**src/rtl/wb_store_buffer.sv**
```systemverilog
// wb_store_buffer
//
// Posted-store buffer between write-back and the data cache. Write-back
// pushes (address, data) pairs in one cycle; entries drain in FIFO order
// to the cache with at most one write in flight, using the
// reqcyc/reqack/writeack handshake. Pending addresses, including the one
// in flight, are compared against a load address so the load can stall.
//
// Handshakes:
//   Push side: a store is taken on a rising clk edge when st_valid and
//   st_ready are both 1. st_ready looks only at registered occupancy, so a
//   retire in the same cycle never makes room for that cycle's push.
//   Cache side: reqcyc/req/reqdata/reqtag stay stable until reqack is
//   sampled high. The entry retires when writeack is sampled, either
//   together with reqack or in a later cycle. writeack at any other time
//   is ignored.
//
// Ports:
//   clk, reset (async, active-low)
//   st_valid/st_addr/st_data/st_ready     store push from write-back
//   ld_check_valid/ld_check_addr/ld_hit   load hazard query (combinational)
//   reqcyc/req/reqdata/reqtag             registered cache write request
//   reqack/writeack                       cache responses
//   write_done                            registered one-cycle retire pulse
//   empty                                 no entries and drain FSM idle
//   count                                 occupied entries incl. in flight
module wb_store_buffer #(
  parameter int          DEPTH  = 4,
  parameter logic [9:0]  REQTAG = 10'b1110000000
) (
  input  logic                         clk,
  input  logic                         reset,
  input  logic                         st_valid,
  input  logic [0:63]                  st_addr,
  input  logic [0:63]                  st_data,
  output logic                         st_ready,
  input  logic [0:63]                  ld_check_addr,
  input  logic                         ld_check_valid,
  output logic                         ld_hit,
  output logic                         reqcyc,
  output logic [0:63]                  req,
  output logic [0:63]                  reqdata,
  output logic [9:0]                   reqtag,
  input  logic                         reqack,
  input  logic                         writeack,
  output logic                         write_done,
  output logic                         empty,
  output logic [$clog2(DEPTH+1)-1:0]   count
);

  localparam int PW = $clog2(DEPTH);
  localparam int CW = $clog2(DEPTH + 1);

  typedef enum logic [1:0] {
    S_IDLE     = 2'd0,
    S_REQ      = 2'd1,
    S_WAIT_ACK = 2'd2
  } state_e;

  state_e         state_q, state_d;
  logic [PW-1:0]  wr_ptr_q, wr_ptr_d;
  logic [PW-1:0]  rd_ptr_q, rd_ptr_d;
  logic [CW-1:0]  count_q, count_d;
  logic           reqcyc_q, reqcyc_d;
  logic [0:63]    req_q, req_d;
  logic [0:63]    reqdata_q, reqdata_d;
  logic [9:0]     reqtag_q, reqtag_d;
  logic           write_done_q;

  logic [0:63]    mem_addr_q [DEPTH];
  logic [0:63]    mem_data_q [DEPTH];

  logic           push;
  logic           pop;

  assign st_ready = (count_q != CW'(DEPTH));
  assign push     = st_valid && st_ready;
  assign empty    = (count_q == '0) && (state_q == S_IDLE);

  // Storage carries no reset: occupancy is defined by count/rd_ptr only.
  always_ff @(posedge clk) begin
    if (push) begin
      mem_addr_q[wr_ptr_q] <= st_addr;
      mem_data_q[wr_ptr_q] <= st_data;
    end
  end

  // Drain FSM. The head entry stays occupied (counted, hit-checked) until
  // writeack retires it.
  always_comb begin
    state_d   = state_q;
    reqcyc_d  = reqcyc_q;
    req_d     = req_q;
    reqdata_d = reqdata_q;
    reqtag_d  = reqtag_q;
    pop       = 1'b0;
    unique case (state_q)
      S_IDLE: begin
        if (count_q != '0) begin
          req_d     = mem_addr_q[rd_ptr_q];
          reqdata_d = mem_data_q[rd_ptr_q];
          reqtag_d  = REQTAG;
          reqcyc_d  = 1'b1;
          state_d   = S_REQ;
        end
      end
      S_REQ: begin
        if (reqack) begin
          reqcyc_d = 1'b0;
          reqtag_d = '0;
          if (writeack) begin
            pop     = 1'b1;
            state_d = S_IDLE;
          end else begin
            state_d = S_WAIT_ACK;
          end
        end
      end
      S_WAIT_ACK: begin
        if (writeack) begin
          pop     = 1'b1;
          state_d = S_IDLE;
        end
      end
      default: state_d = S_IDLE;
    endcase
  end

  always_comb begin
    wr_ptr_d = push ? wr_ptr_q + PW'(1) : wr_ptr_q;
    rd_ptr_d = pop  ? rd_ptr_q + PW'(1) : rd_ptr_q;
    unique case ({push, pop})
      2'b10:   count_d = count_q + CW'(1);
      2'b01:   count_d = count_q - CW'(1);
      default: count_d = count_q;
    endcase
  end

  always_ff @(posedge clk or negedge reset) begin
    if (!reset) begin
      state_q      <= S_IDLE;
      wr_ptr_q     <= '0;
      rd_ptr_q     <= '0;
      count_q      <= '0;
      reqcyc_q     <= 1'b0;
      req_q        <= '0;
      reqdata_q    <= '0;
      reqtag_q     <= '0;
      write_done_q <= 1'b0;
    end else begin
      state_q      <= state_d;
      wr_ptr_q     <= wr_ptr_d;
      rd_ptr_q     <= rd_ptr_d;
      count_q      <= count_d;
      reqcyc_q     <= reqcyc_d;
      req_q        <= req_d;
      reqdata_q    <= reqdata_d;
      reqtag_q     <= reqtag_d;
      write_done_q <= pop;
    end
  end

  // Slot i is occupied when its distance from rd_ptr (mod DEPTH) is below
  // count; this covers the in-flight head entry as well.
  always_comb begin
    logic [PW-1:0] occ_off;
    ld_hit  = 1'b0;
    occ_off = '0;
    for (int i = 0; i < DEPTH; i++) begin
      occ_off = PW'(i) - rd_ptr_q;
      if (ld_check_valid && (CW'(occ_off) < count_q) &&
          (mem_addr_q[i] == ld_check_addr)) begin
        ld_hit = 1'b1;
      end
    end
  end

  assign reqcyc     = reqcyc_q;
  assign req        = req_q;
  assign reqdata    = reqdata_q;
  assign reqtag     = reqtag_q;
  assign write_done = write_done_q;
  assign count      = count_q;

endmodule
```
**config.mk**
```make
export PLATFORM = asap7
export DESIGN_NAME = wb_store_buffer
export DESIGN_NICKNAME = d
export VERILOG_FILES = /design/src/rtl/wb_store_buffer.sv
export SDC_FILE = /design/constraint.sdc
export NUM_CORES = 1
export LEC_CHECK = 0
export BUFFER_PORTS_ARGS = -buffer_cell BUFx2_ASAP7_75t_R
export CORE_ASPECT_RATIO = 1.4
export CORE_MARGIN = 1.2
export CORE_UTILIZATION = 34
export CORNER = BC
export CTS_CLUSTER_DIAMETER = 5
export DETAILED_ROUTE_END_ITERATION = 7
export SLEW_MARGIN = 25
export SYNTH_ARGS = -nofsm -noshare
export SYNTH_HDL_FRONTEND = slang
export SYNTH_SLANG_ARGS = --single-unit
export TNS_END_PERCENT = 100
```
**constraint.sdc**
```tcl
# times in ps, capacitances in fF
create_clock -name clk -period 650 [get_ports clk]
set_input_delay 130 -clock clk [delete_from_list [all_inputs] [get_ports clk]]
set_output_delay 130 -clock clk [all_outputs]
set_load 1 [all_outputs]
```
Yosys cells after proc, flatten, opt, wreduce, memory -nomap -nowiden
Memories as Yosys holds them, arrays and structs flattened. A register that Yosys moved wholly into a read port is not among the register bits.
Cells that the tools add are included.
{"block": "word_totals", "ff_bits": 21, "latch_bits": 0, "ramBits": 512, "mem_bits_ro": 0, "inputBits": 198, "out_inout_bits": 146, "wordCells": 74, "mem_count": 2}
{"block": "classes", "n_addsub": 8, "mul": 0, "div": 0, "magnitude_cmp": 4, "n_eq_ne": 12, "shifts": 0, "mux": 21, "bitwise": 0, "reduce_logical": 20}
{"name": "mem_addr_q", "words": 4, "word_bits": 64, "read_ports": 5, "rd_clocked_by_memory_dff": 1, "wr": 1, "line_no": "70", "rtl": "logic [0:63] mem_addr_q [DEPTH];"}
{"name": "mem_data_q", "words": 4, "word_bits": 64, "read_ports": 1, "rd_clocked_by_memory_dff": 1, "wr": 1, "line_no": "71", "rtl": "logic [0:63] mem_data_q [DEPTH];"}
{"op": "$eq 64x64->1", "count": 4}
{"op": "$mux 10", "count": 2}
{"op": "$pmux 10 s2", "count": 1}
{"op": "$lt 2x3->1", "count": 4}
{"op": "$logic_and 1x1->1", "count": 10}
{"op": "$mux 1", "count": 10}
{"op": "$mux 2", "count": 4}
{"op": "$pmux 2 s3", "count": 1}
{"op": "$pmux 3 s2", "count": 1}
{"op": "$reduce_and 3->1", "count": 2}
{"op": "$add 2x1->2 const B", "count": 2}
{"op": "$eq 2x1->1 const B", "count": 2}
{"op": "$eq 2x2->1 const B", "count": 2}
{"op": "$ne 2x2->1 const B", "count": 2}
{"op": "$pmux 1 s2", "count": 2}
{"op": "$reduce_bool 2->1", "count": 2}
{"op": "$sub 1x2->2 const A", "count": 2}
{"op": "$sub 2x2->2 const A", "count": 2}
{"op": "$add 3x1->3 const B", "count": 1}
{"op": "$logic_not 3->1", "count": 1}
{"op": "$ne 3x3->1 const B", "count": 1}
{"op": "$reduce_bool 3->1", "count": 1}
{"op": "$sub 3x1->3 const B", "count": 1}
{"op": "$logic_not 1->1", "count": 2}
{"op": "other kinds (3)", "count": 3}

Longest topological paths before layout
Gate-level depths: netlist of run 1.
{"block": "logic_depth", "ltp_word": 8, "depth_mapped": 10}

Worst setup path before layout of run 1
OpenSTA, ideal clock, no wires.
{"block": "synth_path", "path_kind": "input -> output", "from": "in ld_check_addr[40] (netlist bit)", "to": "out ld_hit", "arrival_ps": 283.3, "required_time_ps": 520.0, "path_slack_ps": 236.7, "stages": 7, "path_buffers": 1, "path_cell_list": "BUFx3 -> XOR2x2 -> AND4x1 -> AND5x1 -> AND5x1 -> AO33x2 -> AO221x1"}
{"block": "synth_between", "elab_chain_len": 6, "elab_cells_between_ends": 12, "cone_classes": "eq/ne: 4; mux: 4; reduce/logical: 4"}
{"item": "from (decl)", "line_no": "37", "rtl": "input logic [0:63] ld_check_addr,"}
{"item": "$eq 64x64->1", "line_no": "172", "rtl": "(mem_addr_q[i] == ld_check_addr)) begin"}
{"item": "$logic_and 1x1->1", "line_no": "171", "rtl": "if (ld_check_valid && (CW'(occ_off) < count_q) &&"}
{"item": "$mux 1 (3 in a row)", "line_no": "171"}
{"item": "$mux 1 *", "line_no": "171"}
{"item": "to (decl)", "line_no": "39", "rtl": "output logic ld_hit,"}
Mark *: on every way between the ends. The rest lies on a longest branch, timed or not.

Worst setup path after layout of run 1
{"block": "layout_path", "from": "reg rd_ptr_q[0]", "to": "out ld_hit"}
{"block": "layout_between", "elab_chain_len": 8, "elab_cells_between_ends": 20, "cone_classes": "add/sub: 4; order compare: 4; mux: 4; reduce/logical: 8"}
{"item": "from (decl)", "line_no": "62", "rtl": "logic [PW-1:0] rd_ptr_q, rd_ptr_d;"}
{"item": "from (signal assigned)", "line_no": "153", "rtl": "rd_ptr_q <= rd_ptr_d;"}
{"item": "$sub 1x2->2", "line_no": "170", "rtl": "occ_off = PW'(i) - rd_ptr_q;"}
{"item": "$lt 2x3->1", "line_no": "171"}
{"item": "$logic_and 1x1->1 (2 in a row)", "line_no": "171"}
{"item": "$mux 1 (3 in a row)", "line_no": "171"}
{"item": "$mux 1 *", "line_no": "171"}
Marked as above.

==> impl_results.md, run 1 <==
* Fin area at around 540 sq um
* Synth area leader: DFFHQNx1
* Critical path type: register to output pin
* Clk Tree Root Cell: BUFx16f
* Via count at 32600
* Final hold vios at 0
* Die H at 46.4 um
* Fillers at 6563
* RSZ-0062 raised after global routing: false
* P&R area growth vs syn at 15.1%
* Initial core utilization at about a third
* CTS Buf Count at 85
* Reg-to-Reg End: mem_addr_q[1][3]
* Clock latency on the worst-skew pair at between 70 and 80 ps
* Net Sw Power at 3.71 mW
* Worst Tran Pin Value at about 240 ps
* Min Tclk post-route at around 460 ps
* DRC Markers at 0
* Async set-reset flop share out of synthesis at 21.4%
* Count of state elements after synthesis at 651
* Worst Setup SP: rd_ptr_q[0]
* Fraction of layout cells with a size suffix above 1 at 33.8%
* Clock power frac at between 20% and 30%
* CP endpoint kind: output pin
* Final GP Congestion at ~0.7
* Post-synthesis sequential area ratio at 43.0%
* Final HPWL DP at roughly 10000 um
* Routed WL at 13900 um
* Leakage at 321 nW
* Crit start category: register
* CP required at 520 ps
* First-pass GRT wire length at between 15000 and 20000 um
* Sequential share of power at 34.2%
* Core area at 1370 sq um
* Clock-pin slew on the worst setup and hold paths at ~9 ps
* Worst Hold Class: register to register
* Total track usage at between 10% and 20%
* Tcrit/Tclk final at between 70% and 80%
* CTS H-tree depth at 3
* Final setup viols at 0
* Cell count after synthesis at ~3600
* Critical Path Most Common Cell: AND4x1
* Compound-gate portion of the synthesized area at 23.4%
* PortBufs at 336
* Mapped cell area at 470 sq um
* DR vias/cell at 7.47
* Iteration-0 DRC count of the detailed router at around 670
* Final antenna-violating net count at 0
* CTS sink count at ~650
* Largest net degree at the start of global routing at 107
* Worst vdd ir at 6.71 mV
* Post-CTS Resized at 0
* Cell chain of the critical path: BUFx3, OA22x2, OAI21x1, AND4x1, AND4x1, AO33x2, AO221x1, BUFx2
* Register Area at 202 sq um
* End of the critical path: ld_hit
* Area of the die at 1570 sq um
* Area of the multi-input gates at 224 sq um
* Nets at 4083
* TritonCTS clock tree: built
* Largest family of logic cells by synthesized area: compound AO/OA/AOI/OAI gates
* Worst path arrival time at 328 ps
* Share of total power in combinational logic at between 40% and 50%
* MaxCap Viol Count at 0
* Power Internal at 7.41 mW
* Clock Path Buffers at 3
* Max incr delay on CP at 44 ps
* Max FO, Critical Path at 69
* Adder-cell share of the synthesized area at less than 1%
* Die Wd at roughly 34 um
* Syn_area_per_cell at roughly 0.13 sq um
* Netlist cell types at 40
* Top cell type's share of synthesized area at a little under a third
* FP Rows at 162
* Sw frac at 33.4%
* Post-CTS Setup Bufs at 0
* Max-slew headroom at between 20% and 30%
* CTS Hold Bufs at 0
* Status: completed
* Synth top area cells: DFFHQNx1 (32%), DFFASRHQNx1 (11%), NOR2x1 (9.8%)
* Prevailing post-synth register cell: DFFHQNx1
* Reg2Reg Depth at 7
* Io pins at 344
* Vias in the first global route at 28700
* Pwr per Cell Area at 20600 nW/um^2
* WL/cell at 3.19 um
* R2r setup slk at 247 ps
* Clk_skew at 8.20 ps
* Simple-gate share of the synthesized area at between 10% and 20%
* Setup_tns at 0 ps
* Max Fclk at about 2.2 GHz
* Cell Area, Placed at 491 sq um
* XOR/XNOR share of the synthesized area at 4.50%
* Slew Viols, Final at 0
* Total iterations of the first detailed-routing run at 4
* R2R Path Start: count[2]
* Grt total ovfl at 0
* Synth Warn # at 1
* Antenna diodes at 0
* Crit-path slowest cell: DFFASRHQNx1
worst max-delay path, delay by kind of cell (launching register included):
family,cells,cell delay (ps)
AND/OR/NAND/NOR,2,51
buffers and inverters,2,50
AO/OA/AOI/OAI,4,91
flip-flops,1,44
per-layer routing:
metal  GRT usage (%)  routed length (um)
M2              20.4                4710
M3              20.9                6670
M4              3.68                1430
M5              5.55                1120
M6                 0                   0
M7                 0                   0
worst min-delay path by stage:
stage,from,to,slack (ps),cells past startpoint
6_report,reqtag[8],reqtag[8],40,1
2_1_floorplan,reqtag[8],reqtag[8],37,1
5_1_grt,reqtag[8],reqtag[8],43,1
4_1_cts,reqtag[8],reqtag[8],40,1
3_5_place_dp,reqtag[8],reqtag[8],39,1
3_3_place_gp,reqtag[8],reqtag[8],39,1
layout by cell type, fill, tap and decap left out, types with 14 or more instances in the layout:
cell type    count
AND4x1          47
AND5x1          14
AO21x1         326
AO21x2         201
AOI22x1         30
BUFx2          342
BUFx24          80
BUFx3           26
BUFx6f          17
DFFASRHQNx1    139
DFFHQNx1       512
INVx1          411
INVx3           14
NAND2x1        285
NOR2x1         526
OA211x2        278
OA21x2         138
OA22x2          28
OR3x1          130
TIEHIx1        139
XOR2x2         120
through the flow:
stage | setup slack, ps | cells | hold WS [ps] | total power [mW] | utilization, %
floorplan | 237 | 3694 | 37.1 | 7.62 | -
global placement | 204 | 4202 | 38.9 | 8.34 | 35.8
detailed placement | 204 | 4202 | 38.6 | 8.36 | 35.8
CTS | 171 | 4362 | 40.4 | 11.1 | 39.4
global route | 172 | 4364 | 42.5 | 11.4 | 39.4
finish | 192 | 4364 | 39.6 | 11.1 | 39.4
synth_stat cells (2+ instances only):
cell type	n
OR2x2	6
AOI211x1	2
OAI22x1	11
AO221x1	11
INVx1	412
AND2x4	4
DFFASRHQNx1	139
XOR2x2	120
OR4x1	7
OA21x2	138
BUFx2	190
AOI21x1	3
XNOR2x2	12
AND2x2	6
BUFx3	35
AOI22x1	30
BUFx6f	6
AO21x2	200
BUFx12f	26
AND4x1	47
BUFx4f	18
AND3x1	6
AND5x1	14
NOR2x1	526
OR3x1	130
AOI221x1	3
AO22x1	8
DFFHQNx1	512
OA22x2	28
AO21x1	327
OAI21x1	3
OA211x2	278
NAND2x1	285
cell type report:
type | count | share of cell area (%)
clock inverters | 51 | 1.67
tie cells | 146 | 1.18
repair buffers | 379 | 5.45
flip-flops and latches | 651 | 37.3
well taps | 406 | 2.19
multi-input cells | 2210 | 41.4
inverters | 412 | 3.33
clock buffers | 109 | 7.49
cell families after synthesis:
family                   Yosys count
AND/OR/NAND/NOR                 1033
other                              2
adder cells (fa/ha/maj)            1
XOR/XNOR                         132
AO/OA/AOI/OAI                   1044
flip-flops                       651
buffers and inverters            687
registers in the layout (all words and copies together), names as in the netlist:
signal      count
count           3
mem_addr_q    256
mem_data_q    256
rd_ptr_q        2
req            64
reqdata        64
reqtag          1
state_q         2
wr_ptr_q        2
write_done      1
power groups by stage:
| stage | clock network (mW) | logic, mW | registers (mW) |
|---|---|---|---|
| CTS | 2.78 | 4.54 | 3.80 |
| global route | 2.84 | 4.76 | 3.84 |
| global placement | 0 | 4.50 | 3.83 |
| floorplan | 0 | 4.00 | 3.62 |
| detailed placement | 0 | 4.52 | 3.84 |
| finish | 2.76 | 4.56 | 3.80 |
Power figures use the tool's default switching activity.
==> run 2: changes to the inputs <==
--- a/config.mk
+++ b/config.mk
@@ -5,6 +5,7 @@
 export SDC_FILE = /design/constraint.sdc
 export NUM_CORES = 1
 export LEC_CHECK = 0
+export ABC_AREA = 1
 export BUFFER_PORTS_ARGS = -buffer_cell BUFx2_ASAP7_75t_R
 export CORE_ASPECT_RATIO = 1.4
 export CORE_MARGIN = 1.2
==> constraint.sdc (replaced) <==
# times in ps, capacitances in fF
create_clock -name clk -period 396 [get_ports clk]
set_input_delay 79.2 -clock clk [delete_from_list [all_inputs] [get_ports clk]]
set_output_delay 79.2 -clock clk [all_outputs]
set_load 1 [all_outputs]
==> impl_results.md, run 2 <==
* Status: completed
* RSZ-0062 raised after global routing: false
* Worst Hold Class: input pin to register
* PortBufs at 336
* DRC Markers at 0
* Async set-reset flop share out of synthesis at 21.4%
* Max Fclk at 2.63 GHz
* Clock power frac at roughly a quarter
* Clk_skew at 11.0 ps
* Count of state elements after synthesis at 651
* Antenna diodes at 0
* Share of total power in combinational logic at about two fifths
* Vias in the first global route at 29700
* Slew Viols, Final at 0
* Initial core utilization at 34.2%
* CTS Buf Count at 87
* Iteration-0 DRC count of the detailed router at 628
* Post-CTS Setup Bufs at 0
* Io pins at 344
* Commonest non-fill, non-tap cells in the layout: NOR2x1 (574), AO21x1 (519), DFFHQNx1 (512)
* WL/cell at 3.37 um
* FP Rows at 163
* Setup_tns at 0 ps
* Final HPWL DP at 11000 um
* Dpl cells at 4242
* Tcrit/Tclk final at 96.1%
* Leakage at 326 nW
* Fin area at around 560 sq um
* Clock-pin slew on the worst setup and hold paths at 11 ps
* Worst vdd ir at 11.4 mV
* Crit start category: register
* Worst Tran Pin Value at approximately 210 ps
* Via count at about 34000
* Critical path type: register to output pin
* Final antenna-violating net count at 0
* Cell Area, Placed at 504 sq um
* Largest net degree at the start of global routing at 73
* Final GP Congestion at 0.645
* Area of the die at 1580 sq um
* Synth top area cells: DFFHQNx1 (31%), DFFASRHQNx1 (11%), NOR2x1 (11%)
* Clk Tree Root Cell: BUFx16f
* Top cell type's share of synthesized area at 31.4%
* Commonest non-fill, non-tap cell in the layout: NOR2x1
* Netlist cell types at 39
* Final setup viols at 0
* Core area at 1390 sq um
* DR vias/cell at ~7.6
* Fraction of layout cells with a size suffix above 1 at 29.8%
* Crit-path slowest cell: DFFASRHQNx1
* Power Internal at ~12 mW
* CTS H-tree depth at 3
* Net Sw Power at 6.48 mW
* Clock Path Buffers at 3
* CTS sink count at 651
* Sequential share of power at 33.2%
* P&R area growth vs syn at 17.1%
* Cell count after synthesis at 3532
* MaxCap Viol Count at 0
* CP required at roughly 320 ps
* Prevailing post-synth register cell: DFFHQNx1
* Worst slack, placed at 74.6 ps
* Syn_area_per_cell at 0.134 sq um
* Cell chain of the critical path: INVx1, BUFx3, AO21x1, NOR2x1, NOR3x1, NAND3x1, NOR3x1, NOR2x1, NAND2x1, BUFx2
* Total track usage at between 10% and 20%
* R2r setup slk at 68 ps
* Registers with the most flip-flops: mem_addr_q x256, mem_data_q x256
* Min Tclk post-route at 381 ps
* TritonCTS clock tree: built
* Mapped cell area at between 400 and 500 sq um
* Top post-synthesis cells by count: NOR2x1 (575), AO21x1 (519), DFFHQNx1 (512)
* Max FO, Critical Path at 12
* Die H at 46.6 um
* Max incr delay on CP at 44 ps
* Worst path arrival time at 301 ps
* Grt total ovfl at 0
* Non-filler instance count after layout at 4408
* First-pass GRT wire length at 20600 um
* CP endpoint kind: output pin
* Total iterations of the first detailed-routing run at 4
* Final hold vios at 0
* Pwr per Cell Area at 33200 nW/um^2
* Routed WL at 14900 um
* Max-slew headroom at a little over a third
* Synth Warn # at 1
* Final core occ at 40.1%
* Synth area leader: DFFHQNx1
* Sw frac at a little over a third
* Nets at ~4100
* Clock latency on the worst-skew pair at between 80 and 90 ps
* Post-synthesis sequential area ratio at 42.5%
* Most common cell in the netlist: NOR2x1
* Fin worst setup slack at 15.4 ps
* Die Wd at 34.0 um
## run 2: cell count changes after synthesis, sizes merged, moves of 41 or more
cell | before | now
AND2 | 10 | 54
INV | 412 | 286
OA21 | 138 | 299
AND4 | 47 | 3
XOR2 | 120 | 59
OR3 | 130 | 2
AOI22 | 30 | 155
OA211 | 278 | 44
XNOR2 | 12 | 53
NOR2 | 526 | 575
NAND2 | 286 | 391
## run 2: cell type report
type / count / area [sq um]
fillers: 6597 / 832
multi-input cells: 2316 / 236
flip-flops and latches: 651 / 202
clock buffers: 117 / 43.3
repair buffers: 437 / 34.9
inverters: 286 / 12.7
well taps: 408 / 11.9
clock inverters: 47 / 8.43
tie cells: 146 / 6.39
## run 2: critical path, delay by kind of cell, from the launching register on
kind                   cells  cell delay [ps]
AOI/OAI and AO/OA          1               32
buffers and inverters      3               61
DFF                        1               44
and+or+nand+nor            6               82
## run 2: kinds of logic (layout without fill, tap and decap cells)
kind of cell / count (synthesis) / after routing / synth area share (%)
AOI/OAI and AO/OA: 1150 / 1150 / 26.2
and+or+nand+nor: 1054 / 1054 / 19.8
DFF: 651 / 651 / 42.5
buffers and inverters: 563 / 887 / 7.74
xor gates and xnor gates: 112 / 112 / 3.78
other: 2 / 146 / 0.0184
## run 2: routing by layer
layer / global-route usage, % / wire length [um]
M2: 22.8 / 5210
M3: 23.3 / 7470
M4: 3.87 / 1520
M5: 3.65 / 659
M6: 0 / 0
M7: 0 / 0
## run 2: worst paths after layout
kind | startpoint | endpoint | cells past startpoint
setup / recovery | rd_ptr_q[1] | ld_hit | 10
hold / removal | st_addr[12] | mem_addr_q[3][51] | 2
setup reg to reg | rd_ptr_q[0] | req[47] | 6
hold reg to reg | req[2] | req[2] | 1
max in group asynchronous | reset | req[32] | 3
min in group asynchronous | reset | reqdata[14] | 2
## run 2: metrics by stage
step	total power, mW	hold WS, ps
floorplan	12.2	37.2
global placement	13.6	39.4
detailed placement	13.6	39.3
CTS	18.5	2.99
global route	18.9	10.7
finish	18.4	15.5
## run 2: repair_timing
item / CTS / global route
hold endpoints to repair: 3 / 0
resized for setup: 0 / 0
hold buffers: 2 / 0
## run 2: power groups by stage
stage | Sequential [mW] | Clock (mW) | Combinational, mW
2_1_floorplan | 5.87 | 0 | 6.34
3_3_place_gp | 6.17 | 0 | 7.44
3_5_place_dp | 6.17 | 0 | 7.47
4_1_cts | 6.11 | 4.84 | 7.51
5_1_grt | 6.18 | 4.94 | 7.82
6_report | 6.12 | 4.82 | 7.50
==> run 3: changes to the inputs <==
==> constraint.sdc (replaced) <==
# times in ps, capacitances in fF
create_clock -name clk -period 370 [get_ports clk]
set_input_delay 74 -clock clk [delete_from_list [all_inputs] [get_ports clk]]
set_output_delay 74 -clock clk [all_outputs]
set_load 1 [all_outputs]
==> impl_results.md, run 3 (synthesized netlist as in run 2, its figures left out) <==
* Status: completed
* Tcrit/Tclk final at 96.4%
* Area of the multi-input gates at approximately 240 sq um
* R2r setup slk at between 50 and 60 ps
* Slew Viols, Final at 0
* Post-route M2 wirelength at 5330 um
* Commonest non-fill, non-tap cells in the layout: NOR2x1 (574), AO21x1 (519), DFFHQNx1 (512)
* Final GP Congestion at 0.664
* Register Area at 202 sq um
* Total design power at 19.7 mW
* Worst vdd ir at 9.82 mV
* PortBufs at 336
* Fraction of layout cells with a size suffix above 1 at 29.8%
* Worst path arrival time at 283 ps
* Area of the die at 1580 sq um
* Worst Tran Pin Value at between 200 and 250 ps
* Commonest non-fill, non-tap cell in the layout: NOR2x1
* Max Fclk at between 2 and 3 GHz
* Registers with the most flip-flops: mem_addr_q x256, mem_data_q x256
* R2R Path Start: count[1]
* Final antenna-violating net count at 0
* Crit-path slowest cell: DFFASRHQNx1
* Core area at 1390 sq um
* Buf/Inv on CP at 3
* Final hold vios at 0
* Antenna diodes at 0
* Crit path max-delay family: simple AND/OR/NAND/NOR gates
* Total track usage at 10.9%
* Routed WL at between 10000 and 15000 um
* Final HPWL DP at 10900 um
* Worst Hold Class: input pin to async pin
* Iteration-0 DRC count of the detailed router at roughly 630
* Dpl cells at 4239
* Die H at 46.6 um
* Via count at 33700
* Fillers at roughly 6700
* Non-filler instance count after layout at around 4400
* DRC Markers at 0
* First-pass GRT wire length at between 20000 and 25000 um
* Min Tclk post-route at 357 ps
* Clock Path Buffers at 3
* DR WL M3 at 7340 um
* Critical Path Most Common Cell: NOR2x1
* CP endpoint kind: output pin
* Worst slack, placed at 60.6 ps
* Clock latency on the worst-skew pair at 76 ps
* Largest net degree at the start of global routing at 75
* Leakage at 327 nW
* Clk Tree Root Cell: BUFx16f
* Clock-pin slew on the worst setup and hold paths at 10 ps
* CP Depth at 10
* CTS sink count at 651
* TritonCTS clock tree: built
* Total iterations of the first detailed-routing run at 7
* Initial core utilization at 34.2%
* RSZ-0062 raised after global routing: false
* Cell chain of the critical path: INVx1, BUFx3, OA21x2, OAI21x1, NOR2x1, NAND3x1, NOR2x1, NOR2x1, NAND2x1, BUFx2
* Die Wd at 34.0 um
* CTS Buf Count at 87
* CP required at between 200 and 300 ps
* M4 WL at 1500 um
* Max incr delay on CP at 42 ps
* Setup_tns at 0 ps
* CTS H-tree depth at 3
* Grt total ovfl at 0
* MaxCap Viol Count at 0
* Io pins at 344
* P&R area growth vs syn at 17.3%
* Reg-to-Reg End: mem_data_q[2][56]
* Critical path type: register to output pin
* FP Rows at 163
* Fin worst setup slack at 13.2 ps
* Max-slew headroom at a little under a third
* Reg2Reg Depth at 9
* Vias in the first global route at 29700
* Clk_skew at 9.90 ps
* WL/cell at 3.36 um
* Crit start category: register
* Pwr per Cell Area at 35400 nW/um^2
* Max FO, Critical Path at 12
* Final setup viols at 0
* Nets at 4128
* DR vias/cell at 7.63
[run 3: changes by cell type in the layout (fill, tap and decap cells not counted), sizes merged]
cell,before,now
INV,319,312
CKINVDC,14,13
BUF,554,565
[run 3: per-stage QoR]
step                hold WS [ps]  util (%)  instance area [sq um]
floorplan                   37.2         -                    481
global placement            39.4      36.3                    504
detailed placement          39.2      36.3                    504
CTS                        0.433      40.1                    557
global route               0.804      40.1                    557
finish                      5.26      40.1                    557
[run 3: area by class of cell]
| class | count | share of cell area [%] |
|---|---|---|
| inverters | 286 | 2.27 |
| repair buffers | 442 | 6.50 |
| clock inverters | 39 | 1.24 |
| tie cells | 146 | 1.15 |
| clock buffers | 123 | 7.97 |
| flip-flops and latches | 651 | 36.3 |
| well taps | 408 | 2.14 |
| multi-input cells | 2316 | 42.5 |
[run 3: worst max path at each step]
stage	start	to	slack (ps)
after floorplan	ld_check_addr[37]	ld_hit	96
after global placement	ld_check_addr[21]	ld_hit	56
after detailed placement	ld_check_addr[21]	ld_hit	61
after CTS	rd_ptr_q[1]	ld_hit	3
after global routing	rd_ptr_q[1]	ld_hit	2
final	rd_ptr_q[1]	ld_hit	13
[run 3: repair_timing]
action,4_1_cts,5_1_grt
setup endpoints to repair,1,0
hold buffers,4,0
setup buffers,5,0
hold endpoints to repair,6,0
gates resized for setup,0,0
[run 3: layer usage]
layer	vias up	global-route usage, %	part of all wire (%)
M6	2	0	0
M4	339	3.87	10
M1	12300	-	-
M3	1929	22.9	50
M2	19100	22.9	36
M5	4	3.48	4.4
M7	-	0	0.027
[run 3: power breakdown]
group	internal, mW	switching [mW]	leakage [nW]
clock	3.66	1.47	49.2
sequential	5.12	1.41	94.0
combinational	4.10	3.98	184
[run 3: worst register-to-register path: stages (launching register included)]
cell and delay, ps:
DFFASRHQNx1 48, BUFx3 21, AND2x4 18, NAND2x2 11
AND2x4 20, INVx3 13, OR3x4 58, BUFx6f 58
NAND2x1 35, OA21x2 18
